## config.mk

```make
export PLATFORM = ihp-sg13g2
export DESIGN_NAME = arf_commit_ctrl
export DESIGN_NICKNAME = d
export VERILOG_FILES = /design/src/rtl/arf_commit_ctrl.sv
export SDC_FILE = /design/constraint.sdc
export NUM_CORES = 1
export LEC_CHECK = 0
export ABC_CLOCK_PERIOD_IN_PS = 3100
export BUFFER_PORTS_ARGS = -buffer_cell sg13g2_buf_2
export CAP_MARGIN = 20
export CORE_ASPECT_RATIO = 2
export CORE_MARGIN = 20
export CORE_UTILIZATION = 49
export DETAILED_ROUTE_END_ITERATION = 7
export PLACE_DENSITY_LB_ADDON = 0.05
export RECOVER_POWER = 25
export SETUP_SLACK_MARGIN = 0.1
export SLEW_MARGIN = 20
export SYNTH_ARGS = -nofsm -noshare
export SYNTH_HDL_FRONTEND = slang
export SYNTH_SLANG_ARGS = --single-unit
```

## constraint.sdc

```tcl
create_clock -name clk_i -period 3.1 [get_ports clk_i]
set_input_delay 0.62 -clock clk_i [delete_from_list [all_inputs] [get_ports clk_i]]
set_output_delay 0.62 -clock clk_i [all_outputs]
set_load 0.01 [all_outputs]
```

## src/rtl/arf_commit_ctrl.sv

```systemverilog
// Architectural register file commit controller.
// Buffers retired register writes in a compacted FIFO and drains them onto
// NUM_WP ARF write ports. Same-cycle WAW is resolved so the youngest write
// wins, x0 writes are dropped, and debug writes are serialized after all
// previously accepted commits.
// Optional build macro: ARF_CMT_BYPASS_EN. It lets an empty FIFO forward up
// to NUM_WP entries straight to the ARF in the accept cycle.

package config_pkg;
    typedef struct packed {
        logic [31:0] XLEN;
        logic [31:0] NRET;
    } cfg_t;

    localparam cfg_t EmptyCfg = '{XLEN: 32'd32, NRET: 32'd4};
endpackage

module arf_commit_ctrl #(
    parameter config_pkg::cfg_t Cfg          = config_pkg::EmptyCfg,
    parameter int unsigned      COMMIT_WIDTH = Cfg.NRET,
    parameter int unsigned      NUM_WP       = 2,
    parameter int unsigned      DEPTH        = 8,
    localparam int unsigned     XLEN         = Cfg.XLEN,
    localparam int unsigned     PW           = $clog2(DEPTH),
    localparam int unsigned     CW           = $clog2(DEPTH + 1)
) (
    input  logic                                clk_i,
    input  logic                                rst_ni,
    input  logic [COMMIT_WIDTH-1:0]             cmt_valid_i,
    input  logic [COMMIT_WIDTH-1:0][4:0]        cmt_rd_i,
    input  logic [COMMIT_WIDTH-1:0][XLEN-1:0]   cmt_data_i,
    output logic                                cmt_ready_o,
    input  logic                                dbg_req_i,
    input  logic [4:0]                          dbg_addr_i,
    input  logic [XLEN-1:0]                     dbg_data_i,
    output logic                                dbg_gnt_o,
    output logic [NUM_WP-1:0]                   arf_we_o,
    output logic [NUM_WP-1:0][4:0]              arf_waddr_o,
    output logic [NUM_WP-1:0][XLEN-1:0]         arf_wdata_o,
    output logic                                empty_o,
    output logic [CW-1:0]                       count_o
);

    typedef enum logic [1:0] {RUN, QUIESCE, DBG_WR} state_e;

    state_e                  state_q, state_d;
    logic [PW-1:0]           head_q, tail_q;
    logic [CW-1:0]           count_q, count_d;
    logic [CW-1:0]           n_pop, n_enq;

    logic [4:0]              mem_addr [DEPTH];
    logic [XLEN-1:0]         mem_data [DEPTH];

    logic [COMMIT_WIDTH-1:0]         enq_we;
    logic [COMMIT_WIDTH-1:0][PW-1:0] enq_ptr;
    logic [NUM_WP-1:0]               byp_we;
    logic [NUM_WP-1:0][4:0]          byp_addr;
    logic [NUM_WP-1:0][XLEN-1:0]     byp_data;
    logic [NUM_WP-1:0]               slot_v;

    // Accept and status flags depend only on registered state and count.
    assign cmt_ready_o = (state_q == RUN) && (count_q <= CW'(DEPTH - COMMIT_WIDTH));
    assign empty_o     = (state_q == RUN) && (count_q == '0);
    assign count_o     = count_q;

    // Pop up to NUM_WP entries per cycle; the debug cycle never pops.
    always_comb begin
        n_pop = '0;
        if (state_q != DBG_WR)
            n_pop = (count_q > CW'(NUM_WP)) ? CW'(NUM_WP) : count_q;
    end

    // Compact accepted lanes in lane order; the oldest ones may bypass the FIFO.
    always_comb begin
        int unsigned kept;
        int unsigned byp_limit;
        int unsigned rank [COMMIT_WIDTH];
        logic [COMMIT_WIDTH-1:0] keep;
        // NOTE: every combinational output gets a default first so no path can infer a latch.
        kept      = 0;
        byp_limit = 0;
        keep      = '0;
        n_enq     = '0;
        enq_we    = '0;
        enq_ptr   = '0;
        byp_we    = '0;
        byp_addr  = '0;
        byp_data  = '0;
`ifdef ARF_CMT_BYPASS_EN
        if (state_q == RUN && count_q == '0)
            byp_limit = NUM_WP;
`endif
        for (int l = 0; l < COMMIT_WIDTH; l++) begin
            rank[l] = 0;
            if (cmt_ready_o && cmt_valid_i[l] && cmt_rd_i[l] != 5'd0) begin
                keep[l] = 1'b1;
                rank[l] = kept;
                if (kept >= byp_limit) begin
                    enq_we[l]  = 1'b1;
                    enq_ptr[l] = tail_q + PW'(kept - byp_limit);
                    n_enq      = n_enq + CW'(1);
                end
                kept = kept + 1;
            end
        end
        for (int j = 0; j < NUM_WP; j++) begin
            for (int l = 0; l < COMMIT_WIDTH; l++) begin
                if (keep[l] && rank[l] == j && j < byp_limit) begin
                    byp_we[j]   = 1'b1;
                    byp_addr[j] = cmt_rd_i[l];
                    byp_data[j] = cmt_data_i[l];
                end
            end
        end
    end

    // Drive write ports from the FIFO head (or bypass / debug), then mask WAW losers.
    always_comb begin
        arf_we_o    = '0;
        arf_waddr_o = '0;
        arf_wdata_o = '0;
        dbg_gnt_o   = 1'b0;
        slot_v      = '0;
        if (state_q == DBG_WR) begin
            arf_we_o[0]    = (dbg_addr_i != 5'd0);
            arf_waddr_o[0] = dbg_addr_i;
            arf_wdata_o[0] = dbg_data_i;
            dbg_gnt_o      = 1'b1;
        end else begin
            for (int j = 0; j < NUM_WP; j++) begin
                if (CW'(j) < n_pop) begin
                    slot_v[j]      = 1'b1;
                    arf_waddr_o[j] = mem_addr[head_q + PW'(j)];
                    arf_wdata_o[j] = mem_data[head_q + PW'(j)];
                end else if (byp_we[j]) begin
                    slot_v[j]      = 1'b1;
                    arf_waddr_o[j] = byp_addr[j];
                    arf_wdata_o[j] = byp_data[j];
                end
            end
            for (int j = 0; j < NUM_WP; j++) begin
                arf_we_o[j] = slot_v[j];
                for (int k = j + 1; k < NUM_WP; k++) begin
                    if (slot_v[k] && arf_waddr_o[k] == arf_waddr_o[j])
                        arf_we_o[j] = 1'b0;
                end
            end
        end
    end

    // Next state: quiesce commits on a debug request, write once the FIFO is empty.
    always_comb begin
        state_d = state_q;
        count_d = count_q + n_enq - n_pop;
        unique case (state_q)
            RUN:     if (dbg_req_i) state_d = QUIESCE;
            QUIESCE: if (count_q == '0) state_d = DBG_WR;
            DBG_WR:  state_d = RUN;
            default: state_d = RUN;
        endcase
    end

    // Pointer, occupancy and FSM registers.
    always_ff @(posedge clk_i or negedge rst_ni) begin
        if (!rst_ni) begin
            // NOTE: sequential state uses non-blocking assignments so every register samples pre-edge values.
            state_q <= RUN;
            head_q  <= '0;
            tail_q  <= '0;
            count_q <= '0;
        end else begin
            state_q <= state_d;
            head_q  <= head_q + PW'(n_pop);
            tail_q  <= tail_q + PW'(n_enq);
            count_q <= count_d;
        end
    end

    // FIFO storage writes.
    always_ff @(posedge clk_i) begin
        // NOTE: the storage array is not reset; count and pointers alone define which entries are live.
        for (int l = 0; l < COMMIT_WIDTH; l++) begin
            if (enq_we[l]) begin
                mem_addr[enq_ptr[l]] <= cmt_rd_i[l];
                mem_data[enq_ptr[l]] <= cmt_data_i[l];
            end
        end
    end

endmodule
```

==> reports/qor.yml, run 1 <==
run_status: "finished, final reports clean"
hpwl_microns: 129900
drt_iter0_markers: 2491
drc: 0
die_h_microns: 488.5
critPathMaxFanout: 8
synth_largest_area_cell: "dfrbpq_1"
synth_top_flop_cell: "dfrbpq_1"
grt_pass1_vias: 25436
finalNonFillerCells: 3594
antenna_found_initial: 0
overflow: 0
finalCriticalPeriod_ns: 2.940
die_w_microns: 264.3
cp-start-kind: "input pin"
leakage_uw: 3.047
dr.pass1.iters: 7
clk_latency_ns: 0.29
yosysTopAreaCellShare_pct: 30.62
finalHoldViolCount: 0
drive_gt1_share_pct: 12.58
fill_cells: 5559
syn-cell-area_sq_mm: 0.04928
path_class: "input pin to register"
gp_congestion: 0.5437
clockRootBuffer: "buf_16"
cts.path.max_buffers: 3
start_util_pct: 49.82
post-place-cells: 3544
ctsHoldBuffers: 0
synth_cells: 2992
post-route-period-util_pct: 94.84
dieArea_sq_mm: 0.1291
setup-violations-final: 0
pin_count: 275
yosys_register_bits: 308
grt_use_total_pct: 16.51
cap_violations: 0
area_growth_pct: 11.77
maxSlewViolCount: 0
vdd_ir_drop_max_mv: 13.25
critical_path.endpoint_type: "register"
port_buffers: 274
grt_first_pass_wirelength_microns: 230700
vias: 26797
h-tree-depth: 3
synth_cell_type_count: 41
cp_common_cell: "buf_1"
crit_chain: "buf_2, nor3_1, a21oi_1, buf_1, buf_1, nor2_2, o21ai_1, and2_1, nor3_1, buf_1, a221oi_1"
numCtsBuffers: 48
clock_skew_ns: 0.008351
wire_per_inst_microns: 46.23
synth_area_leaders: "dfrbpq_1 31%, mux2_1 22%, mux4_1 10%"
fmax_mhz: 340.1
cts_tree: "done"
synth_seq_area_share_pct: 30.62
yosysWarnings: 1
pwr_density_cell_mw_per_mm2: 448.2
core_area_sq_mm: 0.09892
crit_slowest_cell: "nor3_1"
rsz0062_at_grt: "false"
slew_headroom_pct: 71.02
crit_required_ns: 3.24
worstMarginPinSlew_ns: 0.7266
nets: 3786
cts_sinks: 308
drt_wl_total_microns: 166100
min_path_type: "register to register"
grt_max_degree: 9
rows: 117
diodes: 0
synth.avg_cell_area_sq_um: 16.47
critPathArrivalTime_ns: 3.08
taps: 0
fin_util_pct: 55.69
cpPeakStageDelay_ns: 0.51
via_per_inst: 7.456
clk_pin_slew_worst_paths_ns: 0.03
drv_fanout: 0
ant_nets: 0
-- sequential cells by signal, summed over array words and instances (netlist names) --
register,cells
mem_data,256
mem_addr,40
count_o,4
head_q,3
tail_q,3
state_q,2
-- synthesized netlist by cell type, drive strengths merged (31+ instances only) --
cell and instances:
mux4 129, inv 207, buf 447, nand3 62, a221oi 104, a21oi 130
a22oi 135, and2 31, mux2 603, dfrbpq 308, o21ai 248, nand2 278
nor2 78, nand2b 33, a21o 41, nor3 38
-- metal layers --
metal / part of all wire [%] / wire length (microns) / vias to the layer above / track usage [%]
Metal1: - / - / 11939 / -
Metal3: 42 / 69230 / 1948 / 24.31
Metal2: 47 / 77750 / 12873 / 41.09
Metal5: 0.18 / 296 / - / 0
Metal4: 11 / 18870 / 37 / 2.550
-- cell families (layout without fill, tap and decap cells) --
logic type | after synthesis | after routing | synth area share, %
buf+inv | 654 | 961 | 11.73
other cells | 1 | 296 | 0.01473
xor+xnor | 21 | 21 | 0.6186
simple gates | 618 | 618 | 10.73
mux | 732 | 732 | 32.18
compound gates | 658 | 658 | 14.11
flops | 308 | 308 | 30.62
-- repair_timing --
action	CTS	global route
gates resized for setup	0	5
endpoints found under the setup margin	0	10
setup buffers	0	0
-- worst paths after layout --
kind                              endpoint  cells after the start  slack [ns]      startpoint
max reg2reg                mem_data[6][13]                     10        0.34      count_o[0]
max                        mem_data[1][14]                     11        0.16     cmt_rd_i[3]
min reg2reg                 mem_addr[7][4]                      2        0.30  mem_addr[7][4]
min in group asynchronous        tail_q[1]                      1        0.59          rst_ni
max in group asynchronous       state_q[1]                      2        2.18          rst_ni
min                         mem_addr[7][4]                      2        0.30  mem_addr[7][4]
-- cell usage in the layout, fill, tap and decap left out, types with 4 or more instances in the layout --
cell type and instances:
inv_1 204, or3_1 17, or2_1 24, nand2b_1 32, nand3_1 62, tiehi 296, nor2b_1 20, o21ai_1 248
mux4_1 129, nor3_1 33, and2_1 31, a21oi_1 127, nand4_1 4, a21o_1 41, buf_4 29, xnor2_1 18
buf_16 49, nor4_1 15, buf_8 12, dfrbpq_1 308, mux2_1 603, nand2_1 277, buf_1 323, nand3b_1 5
or4_1 5, nor3_2 5, a221oi_1 104, nor4_2 5, buf_2 340, a22oi_1 135, nor2_1 75
-- report_power, final --
| group | switching, uW | internal (uW) | total, uW |
|---|---|---|---|
| Combinational | 6000 | 5950 | 11900 |
| Sequential | 1080 | 7960 | 9040 |
| Clock | 1390 | 2310 | 3700 |
-- per-stage QoR --
stage           TNS [ns]  total power, uW  instance area [sq um]  setup WS (ns)  hold WS, ns
2_1_floorplan          0            16980                  51430         0.8404       0.2606
3_3_place_gp           0            20670                  53000        0.08166       0.2815
3_5_place_dp   -0.007602            20960                  53000      -0.004435       0.2854
4_1_cts                0            24640                  55230         0.1857       0.2925
5_1_grt                0            25820                  55090        0.05899       0.3087
6_report               0            24690                  55090         0.1601       0.2973
-- layout make-up --
cell class / count / area, sq um / share of cell area (%)
clock buffers: 49 / 2223 / 4.035
clock inverters: 1 / 10.89 / 0.01976
inverters: 207 / 1143 / 2.075
multi-input cells: 2029 / 28340 / 51.45
flip-flops and latches: 308 / 15090 / 27.39
tie cells: 296 / 2148 / 3.900
repair buffers: 704 / 6133 / 11.13
-- critical path, delay by kind of cell --
kind / cells / cell delay, ns
and+or+nand+nor: 4 / 1.24
AOI/OAI and AO/OA: 3 / 0.46
buffers and inverters: 4 / 0.77
Power figures use the tool's default switching activity.
==> run 2: changes to the inputs <==
--- a/config.mk
+++ b/config.mk
@@ -9,7 +9,6 @@
 export BUFFER_PORTS_ARGS = -buffer_cell sg13g2_buf_2
 export CAP_MARGIN = 20
 export CORE_ASPECT_RATIO = 2
-export CORE_MARGIN = 20
 export CORE_UTILIZATION = 49
 export DETAILED_ROUTE_END_ITERATION = 7
 export PLACE_DENSITY_LB_ADDON = 0.05
==> reports/qor.yml, run 2 (synthesized netlist as in run 1, its figures left out) <==
run_status: "finished, final reports clean"
grt_first_pass_wirelength_microns: 229900
diodes: 0
clk_latency_ns: 0.29
vdd_ir_drop_max_mv: 8.003
ctsHoldBuffers: 0
drc: 0
switchingPower_uw: 8462
largest_register_ffs: 256
drv_fanout: 0
pwr_density_cell_mw_per_mm2: 447.7
hold_slack_ns: 0.2913
seqPwrFrac_pct: 36.5
wire_per_inst_microns: 45.92
die_h_microns: 483.5
crit_required_ns: 3.26
numCtsBuffers: 48
post-place-cells: 3555
h-tree-depth: 3
dr.pass1.iters: 5
finalCriticalPeriod_ns: 2.937
drive_gt1_share_pct: 12.57
finalNonFillerCells: 3605
clk_pin_slew_worst_paths_ns: 0.03
fin_tns_setup_ns: 0
nets: 3797
setup-violations-final: 0
critical_path.endpoint_type: "register"
grt_pass1_vias: 25264
mostFrequentLayoutCells: "603 x mux2_1, 340 x buf_2, 339 x buf_1, 308 x dfrbpq_1, 296 x tiehi"
taps: 0
via_per_inst: 7.390
slew_headroom_pct: 63.09
port_buffers: 274
cts.path.max_buffers: 3
maxSlewViolCount: 0
worstMarginPinSlew_ns: 0.9254
start_util_pct: 49.40
ant_nets: 0
pwr-share-clk_pct: 14.9
pin_count: 275
p_int_uw: 16240
clockRootBuffer: "buf_16"
swShare_pct: 34.26
gp_congestion: 0.5676
post-route-period-util_pct: 94.73
rsz0062_at_grt: "false"
combPwrFrac_pct: 48.7
vias: 26641
path_class: "input pin to register"
cts_tree: "done"
rows: 118
critPathArrivalTime_ns: 3.09
core_area_sq_mm: 0.09977
critPathMaxFanout: 8
area_growth_pct: 11.95
cts_sinks: 308
die_w_microns: 259.3
min_path_type: "register to register"
finalHoldViolCount: 0
final_common_cell: "mux2_1"
grt_use_total_pct: 16.81
overflow: 0
totalPowerFinal_uw: 24700
clock_skew_ns: 0.007962
cp-start-kind: "input pin"
drt_iter0_markers: 2549
fmax_mhz: 340.5
leakage_uw: 3.100
hpwl_microns: 129700
fin_util_pct: 55.30
cap_violations: 0
grt_max_degree: 9
drt_wl_total_microns: 165500
antenna_found_initial: 0
dieArea_sq_mm: 0.1254
run 2: cell count changes in the layout (fill, tap and decap cells not counted):
cell     before  now
buf_1       323  339
buf_4        29   23
nor4_1       15   13
nor4_2        5    7
a21o_1       41   40
a21o_2        0    1
a21oi_1     127  126
a21oi_2       3    4
buf_8        12   13
nand2_1     277  276
nand2_2       1    2
or2_1        24   23
or2_2         0    1
run 2: worst max-delay path, cell delays in order:
cell     delay [ns]
buf_1          0.07
nor4_2         0.26
a21o_2         0.19
buf_1          0.19
buf_1          0.20
nor3_2         0.08
nor4_1         0.26
o21ai_1        0.15
a21oi_2        0.29
or2_1          0.33
buf_1          0.33
o21ai_1        0.11
run 2: routing by layer:
layer / track usage (%) / vias up / wire length, microns
Metal2: 41.96 / 12919 / 78760
Metal3: 25.00 / 1715 / 69800
Metal5: 0 / - / 432
Metal4: 2.274 / 40 / 16550
Metal1: - / 11967 / -
run 2: path summary, 6_finish.rpt:
path	from	end	slack (ns)	depth (start not counted)
worst max-delay path	cmt_rd_i[6]	mem_data[2][0]	0.16	12
worst min-delay path	mem_data[7][13]	mem_data[7][13]	0.29	2
worst max register to register	count_o[3]	mem_data[4][7]	0.24	12
worst min register to register	mem_data[7][13]	mem_data[7][13]	0.29	2
max in group asynchronous	rst_ni	state_q[0]	2.16	2
min in group asynchronous	rst_ni	tail_q[2]	0.60	1
run 2: metrics by stage:
step           instance area, sq um  setup slack, ns
6_report                      55170           0.1635
4_1_cts                       55320           0.1620
3_5_place_dp                  53070          -0.4377
5_1_grt                       55170          0.06904
2_1_floorplan                 51430           0.8404
3_3_place_gp                  53070          -0.4868
run 2: cell type report:
class	instances	area, sq um
Tie cell	296	2148
Inverter	207	1143
Timing Repair Buffer	715	6185
Clock buffer	49	2223
Sequential cell	308	15090
Multi-Input combinational cell	2029	28380
Clock inverter	1	10.89
Fill cell	5601	44600
run 2: what timing repair did:
action	4_1_cts	5_1_grt
setup buffers	0	0
gates cloned	0	0
resized for setup	1	5
setup endpoints to repair	15	18
run 2: power groups by stage:
stage               sequential [uW]  combinational (uW)  clock (uW)
CTS                            8980               12000        3650
global placement               8960               11800           0
detailed placement             9020               11900           0
floorplan                      8520                8460           0
finish                         9000               12000        3670
global route                   9140               12900        3800
==> run 3: changes to the inputs <==
--- a/config.mk
+++ b/config.mk
@@ -9,6 +9,7 @@
 export BUFFER_PORTS_ARGS = -buffer_cell sg13g2_buf_2
 export CAP_MARGIN = 20
 export CORE_ASPECT_RATIO = 2
+export CORE_MARGIN = 25
 export CORE_UTILIZATION = 49
 export DETAILED_ROUTE_END_ITERATION = 7
 export PLACE_DENSITY_LB_ADDON = 0.05
==> reports/qor.yml, run 3 (synthesized netlist as in run 1, its figures left out) <==
run_status: "finished, final reports clean"
drt_iter0_markers: 2406
grt_first_pass_wirelength_microns: 229300
drive_gt1_share_pct: 12.71
taps: 0
cts.path.max_buffers: 3
worstHoldStart: "mem_addr[7][4]"
crit_required_ns: 3.23
wire_per_inst_microns: 46.05
path_class: "input pin to register"
drc: 0
port_buffers: 274
pwr_density_cell_mw_per_mm2: 447.7
maxSlewViolCount: 0
die_w_microns: 274.3
final_common_cell: "mux2_1"
die_h_microns: 498.5
dr.pass1.iters: 7
ant_nets: 0
grt_pass1_vias: 25097
area_growth_pct: 11.98
leakage_uw: 3.096
clockRootBuffer: "buf_16"
antenna_found_initial: 0
fin_tns_setup_ns: 0
worstMarginPinSlew_ns: 0.6968
numCtsBuffers: 48
rsz0062_at_grt: "true"
min_path_type: "register to register"
via_per_inst: 7.292
finalCriticalPeriod_ns: 2.894
gp_congestion: 0.5475
finalHoldViolCount: 0
fmax_mhz: 345.5
hold_slack_ns: 0.2948
diodes: 0
grt_max_degree: 9
cp-start-kind: "input pin"
overflow: 0
post-route-period-util_pct: 93.36
grt_use_total_pct: 15.31
clk_pin_slew_worst_paths_ns: 0.03
pin_count: 275
cts_tree: "done"
cts_sinks: 308
hpwl_microns: 130300
start_util_pct: 49.40
core_area_sq_mm: 0.09977
drv_fanout: 0
critPathMaxFanout: 8
critPathArrivalTime_ns: 3.03
r2r-start: "count_o[0]"
nets: 3789
largest_register_ffs: 256
wl_metal4_microns: 17580
clk_latency_ns: 0.29
critical_path.endpoint_type: "register"
setup-violations-final: 0
slew_headroom_pct: 72.21
clock_skew_ns: 0.01034
h-tree-depth: 3
cap_violations: 0
drt_wl_total_microns: 165600
dieArea_sq_mm: 0.1367
drt-metal2-wl_microns: 79230
rows: 118
dr_wl_metal3_microns: 68290
crit_start: "cmt_rd_i[7]"
vias: 26231
vdd_ir_drop_max_mv: 10.10
mostFrequentLayoutCells: "603 x mux2_1, 347 x buf_2, 321 x buf_1, 308 x dfrbpq_1, 296 x tiehi"
## run 3: cell count changes in the layout (fill, tap and decap cells not counted), sizes merged
cell,change
buf,-8
## run 3: cell type report
cell class / count / area [sq um]
tie cells: 296 / 2148
multi-input cells: 2029 / 28330
fillers: 5624 / 44580
clock buffers: 49 / 2223
clock inverters: 1 / 10.89
repair buffers: 707 / 6243
flip-flops and latches: 308 / 15090
inverters: 207 / 1145
## run 3: final timing paths
path                              endpoint  slack (ns)  cells past startpoint
max                         mem_data[3][0]        0.21                     13
min                         mem_addr[7][4]        0.29                      2
max reg2reg                mem_data[0][31]        0.38                      9
min reg2reg                 mem_addr[7][4]        0.29                      2
max in group asynchronous       state_q[0]        2.11                      2
min in group asynchronous        tail_q[2]        0.66                      1
## run 3: per-stage QoR
step                setup WS, ns  util, %  std cells  area (sq um)  total power [uW]
global placement          0.1431    53.16       3542         53040             20640
finish                    0.2060    55.32       3597         55190             24710
global route             0.05255    55.32       3597         55190             25830
floorplan                 0.8404        -       3287         51430             16980
detailed placement       0.09492    53.16       3542         53040             20920
CTS                       0.1343    55.46       3594         55330             24660
## run 3: critical path, cell delays in order
cell and delay, ns:
buf_1 0.07, nor4_1 0.35, a21oi_1 0.22, buf_1 0.19, buf_1 0.14, a21oi_1 0.12
o21ai_1 0.08, a22oi_1 0.16, nand2b_1 0.32, buf_1 0.32, buf_1 0.25, a21oi_1 0.07
a221oi_1 0.11
## run 3: layer usage
layer   part of all wire, %  track usage, %
Metal5                 0.32         0.07484
Metal4                   11           3.015
Metal3                   41           22.39
Metal2                   48           37.59
## run 3: repair_timing
item                       in CTS  in global routing
pin swaps                       1                  0
resized for setup               4                  6
hold buffers                    0                  0
cloned                          0                  0
setup buffers                   2                  3
setup endpoints to repair      14                  8
## run 3: report_power, final
| group | internal [uW] | switching, uW |
|---|---|---|
| combinational | 5980 | 5970 |
| sequential | 7960 | 1100 |
| clock | 2310 | 1390 |
| total | 16200 | 8460 |
